File: config.mk
export PLATFORM = ihp-sg13g2
export DESIGN_NAME = ofdm_tx_frame_ctrl
export DESIGN_NICKNAME = d
export VERILOG_FILES = /design/src/rtl/ofdm_tx_frame_ctrl.sv
export SDC_FILE = /design/constraint.sdc
export NUM_CORES = 1
export LEC_CHECK = 0
export BUFFER_PORTS_ARGS = -buffer_cell sg13g2_buf_2
export CAP_MARGIN = 20
export CELL_PAD_IN_SITES_DETAIL_PLACEMENT = 0
export CELL_PAD_IN_SITES_GLOBAL_PLACEMENT = 1
export CORE_ASPECT_RATIO = 1.25
export CORE_MARGIN = 24
export CORE_UTILIZATION = 50
export CTS_CLUSTER_DIAMETER = 120
export DETAILED_ROUTE_END_ITERATION = 8
export PLACE_DENSITY_LB_ADDON = 0.1
export SLEW_MARGIN = 15
export SYNTH_ARGS = -nofsm -noshare
export SYNTH_HDL_FRONTEND = slang
export SYNTH_SLANG_ARGS = --single-unit
File: constraint.sdc
create_clock -name clk -period 4.2 [get_ports clk]
set_input_delay 0.21 -clock clk [delete_from_list [all_inputs] [get_ports clk]]
set_output_delay 0.21 -clock clk [all_outputs]
set_load 0.03 [all_outputs]
File: src/rtl/ofdm_tx_frame_ctrl.sv
// ofdm_tx_frame_ctrl: config capture, SIGNAL field generation and serial DATA-field bit stream for the OFDM transmitter
module ofdm_tx_frame_ctrl (
  input  logic        clk,
  input  logic        rst,
  input  logic [20:0] mcu_config_din,
  input  logic        mcu_config_din_start,
  input  logic        mcu_config_din_vld,
  output logic        mcu_config_dout_rdy,
  input  logic [7:0]  mcu_mac_din,
  input  logic        mcu_mac_din_vld,
  output logic        mcu_mac_dout_rdy,
  output logic [23:0] sig_dout,
  output logic        sig_vld,
  output logic        bit_dout,
  output logic        bit_dout_vld,
  input  logic        bit_din_rdy,
  output logic        bit_dout_last,
  output logic [2:0]  TxPWR,
  output logic        cfg_err,
  output logic        tx_end
);
  typedef enum logic [2:0] {IDLE, WAIT_CFG, SIGNAL, SERVICE, PSDU, TAIL, PAD, DONE} state_t;
  state_t state_q, state_d;
  logic cfg_rdy_q, cfg_rdy_d, mac_rdy_q, mac_rdy_d, sig_vld_q, sig_vld_d;
  logic bit_q, bit_d, bit_vld_q, bit_vld_d, bit_last_q, bit_last_d;
  logic cfg_err_q, cfg_err_d, tx_end_q, tx_end_d, hold_full_q, hold_full_d;
  logic [23:0] sig_q, sig_d;
  logic [2:0] pwr_q, pwr_d;
  logic [11:0] len_q, len_d, bytes_q, bytes_d;
  logic [7:0] ndbps_q, ndbps_d, hold_q, hold_d, sh_q, sh_d, sym_q, sym_d;
  logic [3:0] sh_cnt_q, sh_cnt_d, cnt_q, cnt_d;
  logic [11:0] cfg_len;
  logic rate_ok;
  logic [3:0] rc;
  logic [7:0] nd, sym_n;
  logic xfer, byte_xfer, need;
  assign cfg_len = mcu_config_din[20:9];
  assign xfer = bit_vld_q & bit_din_rdy;
  assign byte_xfer = mcu_mac_din_vld & mac_rdy_q;
  assign need = ~bit_vld_q | xfer;
  assign sym_n = (sym_q == ndbps_q - 8'd1) ? 8'd0 : sym_q + 8'd1;
  always_comb begin
    rate_ok = 1'b1;
    rc = 4'b1101;
    nd = 8'd24;
    case (mcu_config_din[8:3])
      6'd6: begin rc = 4'b1101; nd = 8'd24; end
      6'd9: begin rc = 4'b1111; nd = 8'd36; end
      6'd12: begin rc = 4'b0101; nd = 8'd48; end
      6'd18: begin rc = 4'b0111; nd = 8'd72; end
      6'd24: begin rc = 4'b1001; nd = 8'd96; end
      6'd36: begin rc = 4'b1011; nd = 8'd144; end
      6'd48: begin rc = 4'b0001; nd = 8'd192; end
      6'd54: begin rc = 4'b0011; nd = 8'd216; end
      default: rate_ok = 1'b0;
    endcase
  end
  always_comb begin
    state_d = state_q;
    sig_d = sig_q;
    sig_vld_d = 1'b0;
    bit_d = bit_q;
    bit_vld_d = bit_vld_q;
    bit_last_d = bit_last_q;
    pwr_d = pwr_q;
    cfg_err_d = 1'b0;
    len_d = len_q;
    ndbps_d = ndbps_q;
    bytes_d = bytes_q;
    hold_d = hold_q;
    hold_full_d = hold_full_q;
    sh_d = sh_q;
    sh_cnt_d = sh_cnt_q;
    cnt_d = cnt_q;
    sym_d = xfer ? sym_n : sym_q;
    if (byte_xfer) begin
      hold_d = mcu_mac_din;
      hold_full_d = 1'b1;
      bytes_d = bytes_q + 12'd1;
    end
    case (state_q)
      IDLE: state_d = mcu_config_din_start ? WAIT_CFG : IDLE;
      WAIT_CFG: if (mcu_config_din_vld) begin
        if (rate_ok && cfg_len != 12'd0) begin
          state_d = SIGNAL;
          sig_vld_d = 1'b1;
          sig_d = {6'd0, ^{cfg_len, rc}, cfg_len, 1'b0, rc[0], rc[1], rc[2], rc[3]};
          pwr_d = mcu_config_din[2:0];
          len_d = cfg_len;
          ndbps_d = nd;
        end else begin
          state_d = IDLE;
          cfg_err_d = 1'b1;
        end
      end
      SIGNAL: begin
        state_d = SERVICE;
        bit_d = 1'b0;
        bit_vld_d = 1'b1;
        bit_last_d = 1'b0;
        cnt_d = 4'd0;
        sym_d = 8'd0;
        bytes_d = 12'd0;
        hold_full_d = 1'b0;
        sh_cnt_d = 4'd0;
      end
      SERVICE: if (xfer) begin
        state_d = (cnt_q == 4'd15) ? PSDU : SERVICE;
        bit_vld_d = cnt_q != 4'd15;
        cnt_d = cnt_q + 4'd1;
      end
      PSDU: if (need) begin
        if (sh_cnt_q != 4'd0) begin
          bit_d = sh_q[0];
          bit_vld_d = 1'b1;
          sh_d = sh_q >> 1;
          sh_cnt_d = sh_cnt_q - 4'd1;
        end else if (hold_full_q) begin
          bit_d = hold_q[0];
          bit_vld_d = 1'b1;
          sh_d = {1'b0, hold_q[7:1]};
          sh_cnt_d = 4'd7;
          hold_full_d = 1'b0;
        end else if (bytes_q == len_q) begin
          state_d = TAIL;
          bit_d = 1'b0;
          bit_vld_d = 1'b1;
          bit_last_d = 1'b0;
          cnt_d = 4'd0;
        end else
          bit_vld_d = 1'b0;
      end
      TAIL: if (xfer) begin
        state_d = bit_last_q ? DONE : (cnt_q == 4'd5) ? PAD : TAIL;
        bit_vld_d = ~bit_last_q;
        bit_last_d = ~bit_last_q & (cnt_q >= 4'd4) & (sym_d == ndbps_q - 8'd1);
        cnt_d = cnt_q + 4'd1;
      end
      PAD: if (xfer) begin
        state_d = bit_last_q ? DONE : PAD;
        bit_vld_d = ~bit_last_q;
        bit_last_d = ~bit_last_q & (sym_d == ndbps_q - 8'd1);
      end
      DONE: state_d = IDLE;
    endcase
    tx_end_d = state_d == DONE;
    cfg_rdy_d = state_d == IDLE;
    mac_rdy_d = (state_d == PSDU) & ~hold_full_d & (bytes_d != len_d);
  end
  always_ff @(posedge clk) begin
    if (rst) begin
      state_q <= IDLE;
      cfg_rdy_q <= 1'b0;
      mac_rdy_q <= 1'b0;
      sig_q <= 24'd0;
      sig_vld_q <= 1'b0;
      bit_q <= 1'b0;
      bit_vld_q <= 1'b0;
      bit_last_q <= 1'b0;
      pwr_q <= 3'd0;
      cfg_err_q <= 1'b0;
      tx_end_q <= 1'b0;
      len_q <= 12'd0;
      ndbps_q <= 8'd0;
      bytes_q <= 12'd0;
      hold_q <= 8'd0;
      hold_full_q <= 1'b0;
      sh_q <= 8'd0;
      sh_cnt_q <= 4'd0;
      cnt_q <= 4'd0;
      sym_q <= 8'd0;
    end else begin
      state_q <= state_d;
      cfg_rdy_q <= cfg_rdy_d;
      mac_rdy_q <= mac_rdy_d;
      sig_q <= sig_d;
      sig_vld_q <= sig_vld_d;
      bit_q <= bit_d;
      bit_vld_q <= bit_vld_d;
      bit_last_q <= bit_last_d;
      pwr_q <= pwr_d;
      cfg_err_q <= cfg_err_d;
      tx_end_q <= tx_end_d;
      len_q <= len_d;
      ndbps_q <= ndbps_d;
      bytes_q <= bytes_d;
      hold_q <= hold_d;
      hold_full_q <= hold_full_d;
      sh_q <= sh_d;
      sh_cnt_q <= sh_cnt_d;
      cnt_q <= cnt_d;
      sym_q <= sym_d;
    end
  end
  assign mcu_config_dout_rdy = cfg_rdy_q;
  assign mcu_mac_dout_rdy = mac_rdy_q;
  assign sig_dout = sig_q;
  assign sig_vld = sig_vld_q;
  assign bit_dout = bit_q;
  assign bit_dout_vld = bit_vld_q;
  assign bit_dout_last = bit_last_q;
  assign TxPWR = pwr_q;
  assign cfg_err = cfg_err_q;
  assign tx_end = tx_end_q;
endmodule

File: ihp-sg13g2_excerpts/config.mk
# Some lines of ihp-sg13g2/config.mk
# The design's config.mk overrides what is set with ?=.
export DONT_USE_CELLS += \
sg13g2_lgcp_1 \
sg13g2_sighold \
sg13g2_slgcp_1 \
sg13g2_dfrbp_2
export MIN_ROUTING_LAYER    ?= Metal2
export MAX_ROUTING_LAYER    ?= Metal5
File: ihp-sg13g2_excerpts/tech.lef
# Some lines of ihp-sg13g2/lef/sg13g2_tech.lef
LAYER Metal2
  TYPE ROUTING ;
  DIRECTION VERTICAL ;
  PITCH 0.48 ;
  WIDTH 0.20 ;
END Metal2
LAYER Metal3
  TYPE ROUTING ;
  DIRECTION HORIZONTAL ;
  PITCH 0.42 ;
  WIDTH 0.20 ;
END Metal3
LAYER Metal4
  TYPE ROUTING ;
  DIRECTION VERTICAL ;
  PITCH 0.48 ;
  WIDTH 0.20 ;
END Metal4
LAYER Metal5
  TYPE ROUTING ;
  DIRECTION HORIZONTAL ;
  PITCH 0.42 ;
  WIDTH 0.20 ;
END Metal5
# Some lines of ihp-sg13g2/lef/sg13g2_stdcell.lef
SITE CoreSite
  CLASS CORE ;
  SIZE 0.48 BY 3.78 ;
END CoreSite
File: ihp-sg13g2_excerpts/setRC.tcl
# Some lines of ihp-sg13g2/setRC.tcl
# kohm/um and pF/um, for estimates until the routed wires are extracted.
set_layer_rc -layer Metal2 -resistance 2.53519E-03 -capacitance 1.69121E-04
set_layer_rc -layer Metal3 -resistance 1.54329E-03 -capacitance 1.82832E-04
set_layer_rc -layer Metal4 -resistance 6.31424E-04 -capacitance 1.66454E-04
set_layer_rc -layer Metal5 -resistance 6.84051E-04 -capacitance 8.57431E-05
set_wire_rc -signal -resistance 2.07259E-03 -capacitance 1.73072E-04
set_wire_rc -clock -resistance 2.48603E-03 -capacitance 1.44812E-04
File: ihp-sg13g2_excerpts/cells.lib
/* An excerpt, not the whole library; the values are those that the flow read. Cells: for some kinds
   of gate, the type with the most total area after synthesis of the first run. Some cells of the
   worst setup path after synthesis of the first run are included. Delay tables are given for some
   arcs of that path, cut to the rows and columns near its slews and loads. Of an arc's conditions,
   only those that set its delay on the path are kept. Other cells, attributes and tables are
   omitted. */
/* ihp-sg13g2/lib/sg13g2_stdcell_typ_1p20V_25C.lib */
library (sg13g2_stdcell_typ_1p20V_25C) {
  delay_model : table_lookup;
  capacitive_load_unit (1,pf);
  leakage_power_unit : "1pW";
  time_unit : "1ns";
  voltage_unit : "1V";
  nom_temperature : 25;
  nom_voltage : 1.2;
  operating_conditions (sg13g2_stdcell_typ_1p20V_25C) {
    process : 1;
    temperature : 25;
    voltage : 1.2;
  }
  lu_table_template (TIMING_DELAY_7x7ds1) {
    variable_1 : input_net_transition;
    variable_2 : total_output_net_capacitance;
  }
  cell (sg13g2_a21oi_1) {
    area : 9.072;
    cell_leakage_power : 114.477;
    pin (Y) {
      direction : "output";
      function : "!((A1*A2)+B1)";
      timing () {
        related_pin : "A2";
        timing_sense : negative_unate;
        timing_type : combinational;
        cell_fall (TIMING_DELAY_7x7ds1) {
          index_1 ("0.0966, 0.174, 0.3294");
          index_2 ("0.001, 0.0234");
          values ( \
            "0.0725252, 0.175583", \
            "0.0914559, 0.207923", \
            "0.117786, 0.261257" \
          );
        }
      }
    }
    pin (A1) {
      direction : "input";
      capacitance : 0.00301392;
    }
    pin (A2) {
      direction : "input";
      capacitance : 0.00304949;
    }
    pin (B1) {
      direction : "input";
      capacitance : 0.00287829;
    }
  }
  cell (sg13g2_buf_8) {
    area : 23.5872;
    pin (X) {
      direction : "output";
      function : "A";
      timing () {
        related_pin : "A";
        timing_sense : positive_unate;
        timing_type : combinational;
        cell_rise (TIMING_DELAY_7x7ds1) {
          index_1 ("0.0186, 0.0966, 0.174");
          index_2 ("0.001, 0.1872");
          values ( \
            "0.0558704, 0.128711", \
            "0.0936785, 0.167695", \
            "0.118276, 0.194256" \
          );
        }
      }
    }
    pin (A) {
      direction : "input";
      capacitance : 0.00856578;
    }
  }
  cell (sg13g2_dfrbpq_1) {
    area : 48.9888;
    cell_leakage_power : 510.516;
    pin (Q) {
      direction : "output";
      function : "IQ";
    }
    pin (CLK) {
      direction : "input";
      capacitance : 0.00276968;
    }
    pin (D) {
      direction : "input";
      capacitance : 0.00141962;
    }
    pin (RESET_B) {
      direction : "input";
      capacitance : 0.00508666;
    }
    ff (IQ,IQN) {
      clear : "RESET_B'";
      clocked_on : "CLK";
      next_state : "D";
    }
  }
  cell (sg13g2_mux2_1) {
    area : 18.144;
    pin (X) {
      direction : "output";
      function : "(!S*A0)+(S*A1)";
      timing () {
        related_pin : "S";
        timing_sense : negative_unate;
        timing_type : combinational;
        when : "(A0 * !A1)";
        cell_rise (TIMING_DELAY_7x7ds1) {
          index_1 ("0.0186, 0.0966, 0.174");
          index_2 ("0.001, 0.0234");
          values ( \
            "0.115562, 0.184804", \
            "0.148863, 0.218209", \
            "0.169573, 0.238893" \
          );
        }
      }
    }
    pin (A0) {
      direction : "input";
      capacitance : 0.00278055;
    }
    pin (A1) {
      direction : "input";
      capacitance : 0.00288461;
    }
    pin (S) {
      direction : "input";
      capacitance : 0.00505031;
    }
  }
  cell (sg13g2_nand2_1) {
    area : 7.2576;
    cell_leakage_power : 81.2456;
    pin (Y) {
      direction : "output";
      function : "!(A*B)";
    }
    pin (A) {
      direction : "input";
      capacitance : 0.00288593;
    }
    pin (B) {
      direction : "input";
      capacitance : 0.00297812;
    }
  }
  cell (sg13g2_nand2_2) {
    area : 10.8864;
    pin (Y) {
      direction : "output";
      function : "!(A*B)";
      timing () {
        related_pin : "A";
        timing_sense : negative_unate;
        timing_type : combinational;
        cell_fall (TIMING_DELAY_7x7ds1) {
          index_1 ("0.0186, 0.0966");
          index_2 ("0.001, 0.0468, 0.078");
          values ( \
            "0.027759, 0.128487, 0.194985", \
            "0.0486642, 0.169885, 0.237191" \
          );
        }
      }
    }
    pin (A) {
      direction : "input";
      capacitance : 0.00559162;
    }
    pin (B) {
      direction : "input";
      capacitance : 0.00571313;
    }
  }
  cell (sg13g2_nor2b_2) {
    area : 12.7008;
    pin (Y) {
      direction : "output";
      function : "!(A+!B_N)";
      timing () {
        related_pin : "B_N";
        timing_sense : positive_unate;
        timing_type : combinational;
        cell_rise (TIMING_DELAY_7x7ds1) {
          index_1 ("0.0186, 0.0966");
          index_2 ("0.001, 0.0468");
          values ( \
            "0.0785573, 0.213982", \
            "0.116584, 0.252127" \
          );
        }
      }
    }
    pin (A) {
      direction : "input";
      capacitance : 0.00567165;
    }
    pin (B_N) {
      direction : "input";
      capacitance : 0.00268047;
    }
  }
  cell (sg13g2_or4_1) {
    area : 14.5152;
    pin (X) {
      direction : "output";
      function : "(A+B+C+D)";
      timing () {
        related_pin : "A";
        timing_sense : positive_unate;
        timing_type : combinational;
        cell_rise (TIMING_DELAY_7x7ds1) {
          index_1 ("0.0186, 0.0966");
          index_2 ("0.001, 0.0234");
          values ( \
            "0.06755, 0.137191", \
            "0.11063, 0.180118" \
          );
        }
      }
    }
    pin (A) {
      direction : "input";
      capacitance : 0.00258785;
    }
    pin (B) {
      direction : "input";
      capacitance : 0.00249715;
    }
    pin (C) {
      direction : "input";
      capacitance : 0.00246439;
    }
    pin (D) {
      direction : "input";
      capacitance : 0.00238229;
    }
  }
  cell (sg13g2_xnor2_1) {
    area : 14.5152;
    cell_leakage_power : 194.767;
    pin (Y) {
      direction : "output";
      function : "!(A^B)";
      timing () {
        related_pin : "A";
        timing_sense : positive_unate;
        timing_type : combinational;
        when : "B";
        cell_rise (TIMING_DELAY_7x7ds1) {
          index_1 ("0.0186, 0.0966");
          index_2 ("0.001, 0.0234, 0.039");
          values ( \
            "0.0729248, 0.140903, 0.184162", \
            "0.10391, 0.172873, 0.216345" \
          );
        }
      }
    }
    pin (A) {
      direction : "input";
      capacitance : 0.00562179;
    }
    pin (B) {
      direction : "input";
      capacitance : 0.00508831;
    }
  }
}
The excerpt's cells in the synthesized netlist of the first run

Cells by type:

| library cell                  | count | area (µm²) |
|---|---|---|
| dfrbpq_1                      | 93    | 4,556.0 |
| xnor2_1                       | 49    | 711.2 |
| a21oi_1                       | 75    | 680.4 |
| nand2_1                       | 93    | 675.0 |
| mux2_1                        | 12    | 217.7 |
| buf_8                         | 7     | 165.1 |
| or4_1                         | 3     | 43.5 |
| nor2b_2                       | 2     | 25.4 |
| nand2_2                       | 1     | 10.9 |
| types not in the excerpt (31) | 408   | 3,869.8 |
| total                         | 743   | 10,955.0 |

Slew, load and delay along the worst setup path after synthesis of the first run

No wires, ideal clock.

Path type: input port to flip-flop
Arrival at the input port: 0.2100 ns

Arc by arc:

| library cell | pins     | edge in and out | input slew (ns) | load capacitance (pF) | arc delay (ns) |
|---|---|---|---|---|---|
| buf_8        | A to X   | rise to rise    | 0.0000          | 0.0303                | 0.0583 |
| nor2b_2      | B_N to Y | rise to rise    | 0.0277          | 0.0118                | 0.1151 |
| and4_1       | C to X   | rise to rise    | 0.0697          | 0.0087                | 0.1829 |
| buf_8        | A to X   | rise to rise    | 0.0607          | 0.0172                | 0.0827 |
| or4_1        | A to X   | rise to rise    | 0.0241          | 0.0027                | 0.0758 |
| buf_2        | A to X   | rise to rise    | 0.0293          | 0.0145                | 0.0819 |
| nand2_2      | A to Y   | rise to fall    | 0.0415          | 0.0227                | 0.0844 |
| buf_8        | A to X   | fall to fall    | 0.0871          | 0.0483                | 0.1126 |
| mux2_1       | S to X   | fall to rise    | 0.0355          | 0.0080                | 0.1443 |
| xnor2_1      | A to Y   | rise to rise    | 0.0510          | 0.0031                | 0.0923 |
| nand4_1      | D to Y   | rise to fall    | 0.0640          | 0.0030                | 0.1137 |
| nor4_1       | C to Y   | fall to rise    | 0.0763          | 0.0031                | 0.1404 |
| a21oi_1      | A2 to Y  | rise to fall    | 0.1188          | 0.0014                | 0.0800 |

Arrival time: 1.5743 ns
Required time: 4.0746 ns
Setup slack: 2.5004 ns

==> reports/metrics.cfg, run 1 <==
[global_route]
grt_first_pass_wirelength_um=34600
grt_pass1_vias=5426
grt_most_used_layer=Metal2
antenna_found_initial=0
grt_usage=0.0762
gr-usage-metal2=0.201
grt_overflow=0
grtUsagemetal3=0.113
grt_max_degree=17
metal4_usage=0.00140

[worst_setup_path]
max_stage_delay_ps=230
endpoint_kind=register
worstSetupEndpoint=mcu_mac_dout_rdy
cp.arrival_ps=2240
reg2reg_to=mcu_mac_dout_rdy
cp-startpoint=state_q[2]
crit_required_ps=4370
ff2ff_setup_slack_ps=2120
cp_num_cells=11
critPathKind=register to register
startpoint_type=register
reg2reg_from=state_q[2]
crit_path_cell_trace=buf_1 -> nor2b_1 -> nand2b_1 -> nor2b_1 -> nand2_2 -> buf_1 -> mux2_1 -> xnor2_1 -> nand4_1 -> nor4_1 -> a21oi_1
crit_buf_inv=2
crit_path_top_delay_cell=dfrbpq_1
cp_max_fo=8
rr_worst_depth=11
crit_family=simple AND/OR/NAND/NOR gates

[detailed_routing]
dr.first_iter.drc_count=359
vias=5216
wl_per_cell_um=23.5
viasPerCell=5.80
drt_first_pass_iters=4
drc=0
postRouteAntennaNets=0
routed_wl_um=21100

[cells_and_area]
area.growth.synth_to_final_pct=15.5
nFillCells=1214
multi_input_area_um2=5630
layout.cells.non_filler=899
regArea_um2=4560
drive_gt1_frac=0.103
final_cell_mix=93 x dfrbpq_1, 93 x tiehi, 93 x nand2_1
nets=933
num_antenna_cells=0

[clocking]
clk_pin_slew_ps=30
cts.sinks=93
cts_tree=done
h-tree-depth=4
cts_setup_buffers=0
clkLatencyLatePin_ps=300
cts_hold_buf=0
cts-root-buf=buf_8
cts_buffer_depth=2
cts.repair.resized=0
numCtsBuffers=17

[placed_design]
port_buffers=62
gp_congestion=0.497
place_hpwl_um=17100
dp.cells=879
dpl_worst_slack_ps=1900

[floorplan]
die_x_um=180
taps=0
row_count=43
fp.dieH_um=213
start_util=0.511
die-area_um2=38500
core-area_um2=21500
pin_count=70

[sta]
slew_headroom=0.850
min_period_ps=2080
post-route-period-util=0.494
finClkSkew_ps=6.41
finalHoldViolCount=0
rsz0062_at_grt=false
setup_viol=0
worstMarginPinSlew_ps=377
worst_slack_ps=2120
max_freq_ghz=0.482
drv_fanout=1
final_max_slew_viol_count=0
fin_tns_setup_ps=0

[synth]
yosysSeqAreaShare=0.416
syn_avg_cell_area_um2=14.7
synth_top_area_frac=0.416
synth_cell_type_count=40
yosys_most_used_dff=dfrbpq_1
synth.area.top_cells=dfrbpq_1 42%, xnor2_1 6.5%, a21oi_1 6.2%
ys_warn_count=1
synth_area_um2=11000
synthCells=743
synth.largest_area_cell=dfrbpq_1
synth-seq-cells=93

[power]
powerDensity_nw_per_um2=172
leakagePower_nw=603
ir_drop_mv=2.67
power_mw=2.17

[min_path]
min_path_cells=3
min_path_type=input port to register

[run]
max_cap_violations=0

[outcome]
violations=max-fanout violations
status=complete, but fails checks

## worst min-delay path by stage
stage / start / end / slack (ps)
global route: mcu_mac_din[2] / hold_q[2] / 60
floorplan: sh_q[6] / sh_q[6] / 270
CTS: mcu_mac_din[2] / hold_q[2] / 60
detailed placement: sig_dout[10] / sig_dout[10] / 290
finish: mcu_mac_din[1] / hold_q[1] / 90
global placement: sh_q[6] / sh_q[6] / 280
## per-stage QoR
step | hold WS [ps] | util | cell area (µm²)
2_1_floorplan | 273 | - | 11700
3_3_place_gp | 284 | 0.554 | 11900
3_5_place_dp | 291 | 0.554 | 11900
4_1_cts | 63.0 | 0.590 | 12700
5_1_grt | 61.2 | 0.590 | 12700
6_report | 85.8 | 0.590 | 12700
## power by group
group          internal, mW  switching, mW
logic                0.0446         0.0763
registers              1.21        0.00426
clock network         0.572          0.270
total                  1.82          0.350
## sequential cells by signal (all words and copies together), names as in the netlist, 3 cells and up
signal,flops
ndbps_q,6
hold_q,8
cnt_q,4
sh_cnt_q,4
bytes_q,12
sym_q,8
sig_dout,17
sh_q,7
state_q,3
TxPWR,3
len_q,12
## worst min-delay path: stages
cell     delay (ps)
buf_2            60
nand2_1          30
a21oi_1          50
## cell usage after synthesis (3+ instances only)
cell      instances
a21o_1            4
a21oi_1          75
a221oi_1          6
a22oi_1           9
and2_1           14
and4_1            6
buf_1            51
buf_2             6
buf_8             7
dfrbpq_1         93
inv_1            20
mux2_1           12
nand2_1          93
nand2b_1         25
nand3_1          27
nand3b_1          7
nand4_1          19
nor2_1           74
nor2b_1          36
nor3_1           22
nor4_1            8
nor4_2            4
o21ai_1          33
or2_1             3
or3_1             3
or4_1             3
xnor2_1          49
xor2_1           16
## per-layer routing
| layer | wire, µm | part of all wire | up-vias |
|---|---|---|---|
| Metal1 | - | - | 2777 |
| Metal2 | 11800 | 0.56 | 2335 |
| Metal3 | 8850 | 0.42 | 104 |
| Metal4 | 524 | 0.025 | 0 |
| Metal5 | 0 | 0 | - |
## logic make-up (layout without fill, tap and decap cells)
kind of cell / after synthesis / after routing / synth area share
AOI/OAI and AO/OA: 127 / 127 / 0.111
xor gates and xnor gates: 65 / 65 / 0.0861
buffers and inverters: 86 / 144 / 0.0692
DFF: 93 / 93 / 0.416
muxes: 16 / 16 / 0.0305
other: 2 / 100 / 0.00132
and+or+nand+nor: 354 / 354 / 0.286
## area by class of cell
type	count	area share
flip-flops and latches	93	0.360
clock buffers	17	0.0592
clock inverters	3	0.00129
tie cells	100	0.0574
repair buffers	104	0.0686
multi-input cells	562	0.445
inverters	20	0.00861
No activity file was read; power rests on OpenSTA's default activity.
==> run 2: changes to the inputs <==
--- a/config.mk
+++ b/config.mk
@@ -5,13 +5,14 @@
 export SDC_FILE = /design/constraint.sdc
 export NUM_CORES = 1
 export LEC_CHECK = 0
+export ABC_AREA = 1
 export BUFFER_PORTS_ARGS = -buffer_cell sg13g2_buf_2
 export CAP_MARGIN = 20
 export CELL_PAD_IN_SITES_DETAIL_PLACEMENT = 0
 export CELL_PAD_IN_SITES_GLOBAL_PLACEMENT = 1
 export CORE_ASPECT_RATIO = 1.25
 export CORE_MARGIN = 24
-export CORE_UTILIZATION = 50
+export CORE_UTILIZATION = 41
 export CTS_CLUSTER_DIAMETER = 120
 export DETAILED_ROUTE_END_ITERATION = 8
 export PLACE_DENSITY_LB_ADDON = 0.1
==> constraint.sdc (replaced) <==
create_clock -name clk -period 1.8 [get_ports clk]
set_input_delay 0.09 -clock clk [delete_from_list [all_inputs] [get_ports clk]]
set_output_delay 0.09 -clock clk [all_outputs]
set_load 0.03 [all_outputs]
==> reports/metrics.cfg, run 2 <==
[placed_design]
gp_congestion=0.524
port_buffers=62
place_hpwl_um=16500

[synth]
synthCells=680
synth_top_area_frac=0.474
ys_top_cells_by_count=108 x nand2_1, 93 x dfrbpq_1, 80 x nor2_1
synth.area.top_cells=dfrbpq_1 47%, nand2_1 8.2%, a21oi_1 6.8%
synth_area_um2=9610
yosys_most_used_dff=dfrbpq_1
synth_most_common_cell=nand2_1
synth-seq-cells=93
synth.largest_area_cell=dfrbpq_1
synth_cell_type_count=33
ys_warn_count=1
syn_avg_cell_area_um2=14.1
yosysSeqAreaShare=0.474

[floorplan]
die-area_um2=40500
start_util=0.422
fp.dieH_um=219
core-area_um2=22800
taps=0
pin_count=70
row_count=44
die_x_um=185

[clocking]
clkLatencyLatePin_ps=310
cts_buffer_depth=2
numCtsBuffers=17
cts_tree=done
cts.sinks=93
h-tree-depth=4
cts-root-buf=buf_8
clk_pin_slew_ps=30

[detailed_routing]
routed_wl_um=20200
metal2_length_um=11100
viasPerCell=5.35
postRouteAntennaNets=0
top_layer=Metal4
wl_per_cell_um=22.4
wl_metal4_um=490
metal3_length_um=8600
drt_first_pass_iters=5
drc=0
vias=4820
dr.first_iter.drc_count=242

[outcome]
violations=max-fanout violations
status=complete, but fails checks

[sta]
min_period_ps=1690
worstMarginPinSlew_ps=281
finClkSkew_ps=16.0
post-route-period-util=0.936
finalHoldViolCount=0
rsz0062_at_grt=true
setup_viol=0
slew_headroom=0.888
final_max_slew_viol_count=0
drv_fanout=1
max_freq_ghz=0.593

[worst_setup_path]
reg2reg_from=ndbps_q[3]
startpoint_type=register
crit_path_cell_trace=nor2_1 -> nand4_1 -> xnor2_1 -> xnor2_1 -> nand4_1 -> buf_1 -> nand2_1 -> xnor2_1 -> nand2_1 -> nor2_1 -> nand2_1 -> a21oi_1
rr_worst_depth=12
crit_path_top_delay_cell=dfrbpq_1
reg2reg_to=bit_dout_last
crit_required_ps=1970
cp_max_fo=4
cp-startpoint=ndbps_q[3]
critPathKind=register to register
worstSetupEndpoint=bit_dout_last
max_stage_delay_ps=200
endpoint_kind=register
ff2ff_setup_slack_ps=110
cp.arrival_ps=1850

[min_path]
min_path_type=input port to register

[cells_and_area]
final_cell_mix=108 x nand2_1, 93 x dfrbpq_1, 93 x tiehi
final_util=0.528
nets=935
largest_reg_flops=17
area.growth.synth_to_final_pct=25.0
final_common_cell=nand2_1
num_antenna_cells=0
drive_gt1_frac=0.107

[global_route]
grt_pass1_vias=4949
grt_first_pass_wirelength_um=31600
grt_usage=0.0690
antenna_found_initial=0
grt_overflow=0
grt_max_degree=17

[power]
powerDensity_nw_per_um2=423
ir_drop_mv=6.56
leakagePower_nw=723
power_mw=5.09

[run]
max_cap_violations=0

-- run 2: changes by cell type in the layout (fill, tap and decap cells not counted), sizes merged, moves of 14 or more --
| cell | change |
|---|---|
| nand2 | +18 |
| nand3 | +14 |
| nand2b | -22 |
| mux2 | -14 |
| inv | +60 |
| nor2b | -29 |
| buf | +18 |
-- run 2: repair_timing --
item	4_1_cts	5_1_grt
hold endpoints to repair	8	1
setup buffers	0	7
hold buffers	8	1
endpoints found under the setup margin	0	9
gates resized for setup	0	3
-- run 2: logic make-up after synthesis --
kind of cell,synth area share
buffers and inverters,0.0704
flip-flops,0.474
AND/OR/NAND/NOR,0.258
XOR/XNOR,0.0710
AO/OA/AOI/OAI,0.126
other,0.00151
-- run 2: stage by stage --
stage	hold slack, ps	cells	setup TNS (ps)	area (µm²)	worst slack, ps
global placement	265	865	0	11000	107
detailed placement	277	865	0	11000	37.1
CTS	1.22	893	0	11900	71.1
floorplan	214	778	0	10300	148
finish	35.3	901	0	12000	115
global route	26.4	901	-41.9	12000	-41.9
-- run 2: layout make-up --
cell class | count | area (µm²)
Tie cell | 100 | 726
Sequential cell | 93 | 4560
Multi-Input combinational cell | 477 | 4370
Clock buffer | 17 | 749
Inverter | 80 | 439
Fill cell | 1347 | 10700
Timing Repair Buffer | 131 | 1150
Clock inverter | 3 | 16.3
-- run 2: power by group --
| part | total (mW) | internal [mW] | switching [mW] |
|---|---|---|---|
| clock | 1.98 | 1.34 | 0.643 |
| sequential | 2.83 | 2.82 | 0.00883 |
| combinational | 0.273 | 0.101 | 0.172 |
-- run 2: worst max-delay path: cells and delay by family (launching register included) --
kind | cells | cell delay, ps
xor+xnor | 3 | 400
simple gates | 7 | 750
flops | 1 | 200
buf+inv | 1 | 140
compound gates | 1 | 60
-- run 2: worst min path at each step --
| stage | cells after the start | slack, ps | start | to |
|---|---|---|---|---|
| after floorplan | 2 | 210 | mcu_config_din[17] | sig_dout[13] |
| after global placement | 2 | 260 | sh_cnt_q[3] | sh_cnt_q[3] |
| after detailed placement | 2 | 280 | sh_cnt_q[3] | sh_cnt_q[3] |
| after CTS | 3 | 1 | mcu_mac_din[7] | hold_q[7] |
| after global routing | 3 | 30 | mcu_config_din[20] | sig_dout[16] |
| final | 3 | 40 | mcu_config_din[2] | TxPWR[2] |
-- run 2: layer usage --
layer	up-vias	track usage
Metal5	-	0
Metal4	0	0
Metal3	89	0.107
Metal2	2092	0.175
Metal1	2639	-
==> run 3: changes to the inputs <==
--- a/config.mk
+++ b/config.mk
@@ -6,8 +6,7 @@
 export NUM_CORES = 1
 export LEC_CHECK = 0
 export ABC_AREA = 1
-export BUFFER_PORTS_ARGS = -buffer_cell sg13g2_buf_2
-export CAP_MARGIN = 20
+export BUFFER_PORTS_ARGS = -buffer_cell sg13g2_buf_1
 export CELL_PAD_IN_SITES_DETAIL_PLACEMENT = 0
 export CELL_PAD_IN_SITES_GLOBAL_PLACEMENT = 1
 export CORE_ASPECT_RATIO = 1.25
==> reports/metrics.cfg, run 3 (same netlist as run 2, synthesis figures left out) <==
[outcome]
status=complete, but fails checks
violations=max-fanout violations

[clocking]
clk_pin_slew_ps=30
cts_tree=done
numCtsBuffers=17
clkLatencyLatePin_ps=290
cts_buffer_depth=2
cts-root-buf=buf_8
h-tree-depth=4
cts.sinks=93

[worst_setup_path]
max_stage_delay_ps=190
endpoint_kind=register
crit_required_ps=1970
crit_path_cell_trace=nand3_1 -> nor3_2 -> nand3_1 -> nor3_2 -> nand3_1 -> nand2_1 -> nand2_1 -> nor2_1 -> nand2_1 -> nand2_1 -> nand3_1 -> nor2_2 -> a21oi_2
cp_max_fo=4
crit_path_top_delay_cell=dfrbpq_2
cp.arrival_ps=1830
startpoint_type=register
critPathKind=register to register

[sta]
setup_viol=0
holdWs_ps=62.0
final_max_slew_viol_count=0
rsz0062_at_grt=true
worstMarginPinSlew_ps=342
finalHoldViolCount=0
min_period_ps=1660
finClkSkew_ps=3.93
drv_fanout=1
max_freq_ghz=0.604
worst_slack_ps=145
slew_headroom=0.864
post-route-period-util=0.920

[detailed_routing]
dr.first_iter.drc_count=255
viasPerCell=5.43
wl_per_cell_um=22.2
drt_first_pass_iters=4
vias=4959
routed_wl_um=20300
drc=0
postRouteAntennaNets=0

[global_route]
antenna_found_initial=0
grt_pass1_vias=5123
grt_usage=0.0694
grt_overflow=0
grt_max_degree=17
grt_first_pass_wirelength_um=32100

[placed_design]
gp_congestion=0.524
port_buffers=62
place_hpwl_um=16800
dpl_worst_slack_ps=-10.4

[min_path]
min_path_type=input port to register

[floorplan]
fp.dieH_um=219
row_count=44
pin_count=70
die_x_um=185
taps=0
start_util=0.422
core-area_um2=22800
die-area_um2=40500

[power]
p_comb_frac=0.054
ir_drop_mv=6.74
switching_power_mw=0.815
leakagePower_nw=709
p_int_mw=4.26
power.share.clock=0.387
seqPwrFrac=0.559
powerDensity_nw_per_um2=421
netSwitchingFraction=0.161

[run]
max_cap_violations=0

[cells_and_area]
largest_reg_flops=17
multi_input_area_um2=4380
drive_gt1_frac=0.0427
nFillCells=1387
num_antenna_cells=0
nets=947
area.growth.synth_to_final_pct=25.2
final_cell_mix=127 x buf_1, 106 x nand2_1, 93 x tiehi
final_common_cell=buf_1
regArea_um2=4560

## run 3: through the flow
stage               area (µm²)  power, mW  instances   util  TNS (ps)
finish                   12000       5.07        913  0.529         0
floorplan                10300       3.03        778      -         0
global route             12000       5.22        913  0.529     -30.7
global placement         11000       3.11        870  0.482         0
CTS                      11900       5.11        901  0.524         0
detailed placement       11000       3.11        870  0.482     -10.4
## run 3: path summary, 6_finish.rpt
kind	from	to	slack, ps	cells past startpoint
setup / recovery	bytes_q[0]	mcu_mac_dout_rdy	140	13
setup reg to reg	bytes_q[0]	mcu_mac_dout_rdy	140	13
hold reg to reg	sh_cnt_q[3]	sh_cnt_q[3]	280	2
hold / removal	mcu_config_din[17]	sig_dout[13]	60	3
## run 3: area by class of cell
| cell class | count | share of cell area |
|---|---|---|
| clock buffer | 17 | 0.0623 |
| clock inverter | 3 | 0.00136 |
| inverter | 80 | 0.0365 |
| multi-input combinational | 477 | 0.364 |
| sequential | 93 | 0.379 |
| tie | 100 | 0.0603 |
| timing repair buffer | 143 | 0.0969 |
## run 3: repair_timing
| item | CTS | global route |
|---|---|---|
| hold endpoints to repair | 11 | 0 |
| resized for setup | 0 | 6 |
| setup endpoints to repair | 0 | 2 |
| hold buffers | 11 | 0 |
| setup buffers | 0 | 12 |
## run 3: worst max-delay path: cells and delay by family, from the launching register on
kind,cells,cell delay [ps]
flip-flops,1,190
AND/OR/NAND/NOR,12,1300
AO/OA/AOI/OAI,1,60
## run 3: routing by layer
layer / vias to the layer above / part of all wire / wire length (µm) / track usage
Metal1: 2665 / - / - / -
Metal5: - / 0 / 0 / 0
Metal3: 79 / 0.42 / 8540 / 0.106
Metal2: 2215 / 0.56 / 11300 / 0.179
Metal4: 0 / 0.023 / 473 / 0
## run 3: power groups by stage
stage | registers [mW] | logic [mW] | clock network (mW)
floorplan | 2.87 | 0.166 | 0
global placement | 2.86 | 0.248 | 0
detailed placement | 2.86 | 0.250 | 0
CTS | 2.83 | 0.265 | 2.01
global route | 2.83 | 0.306 | 2.08
finish | 2.83 | 0.272 | 1.96
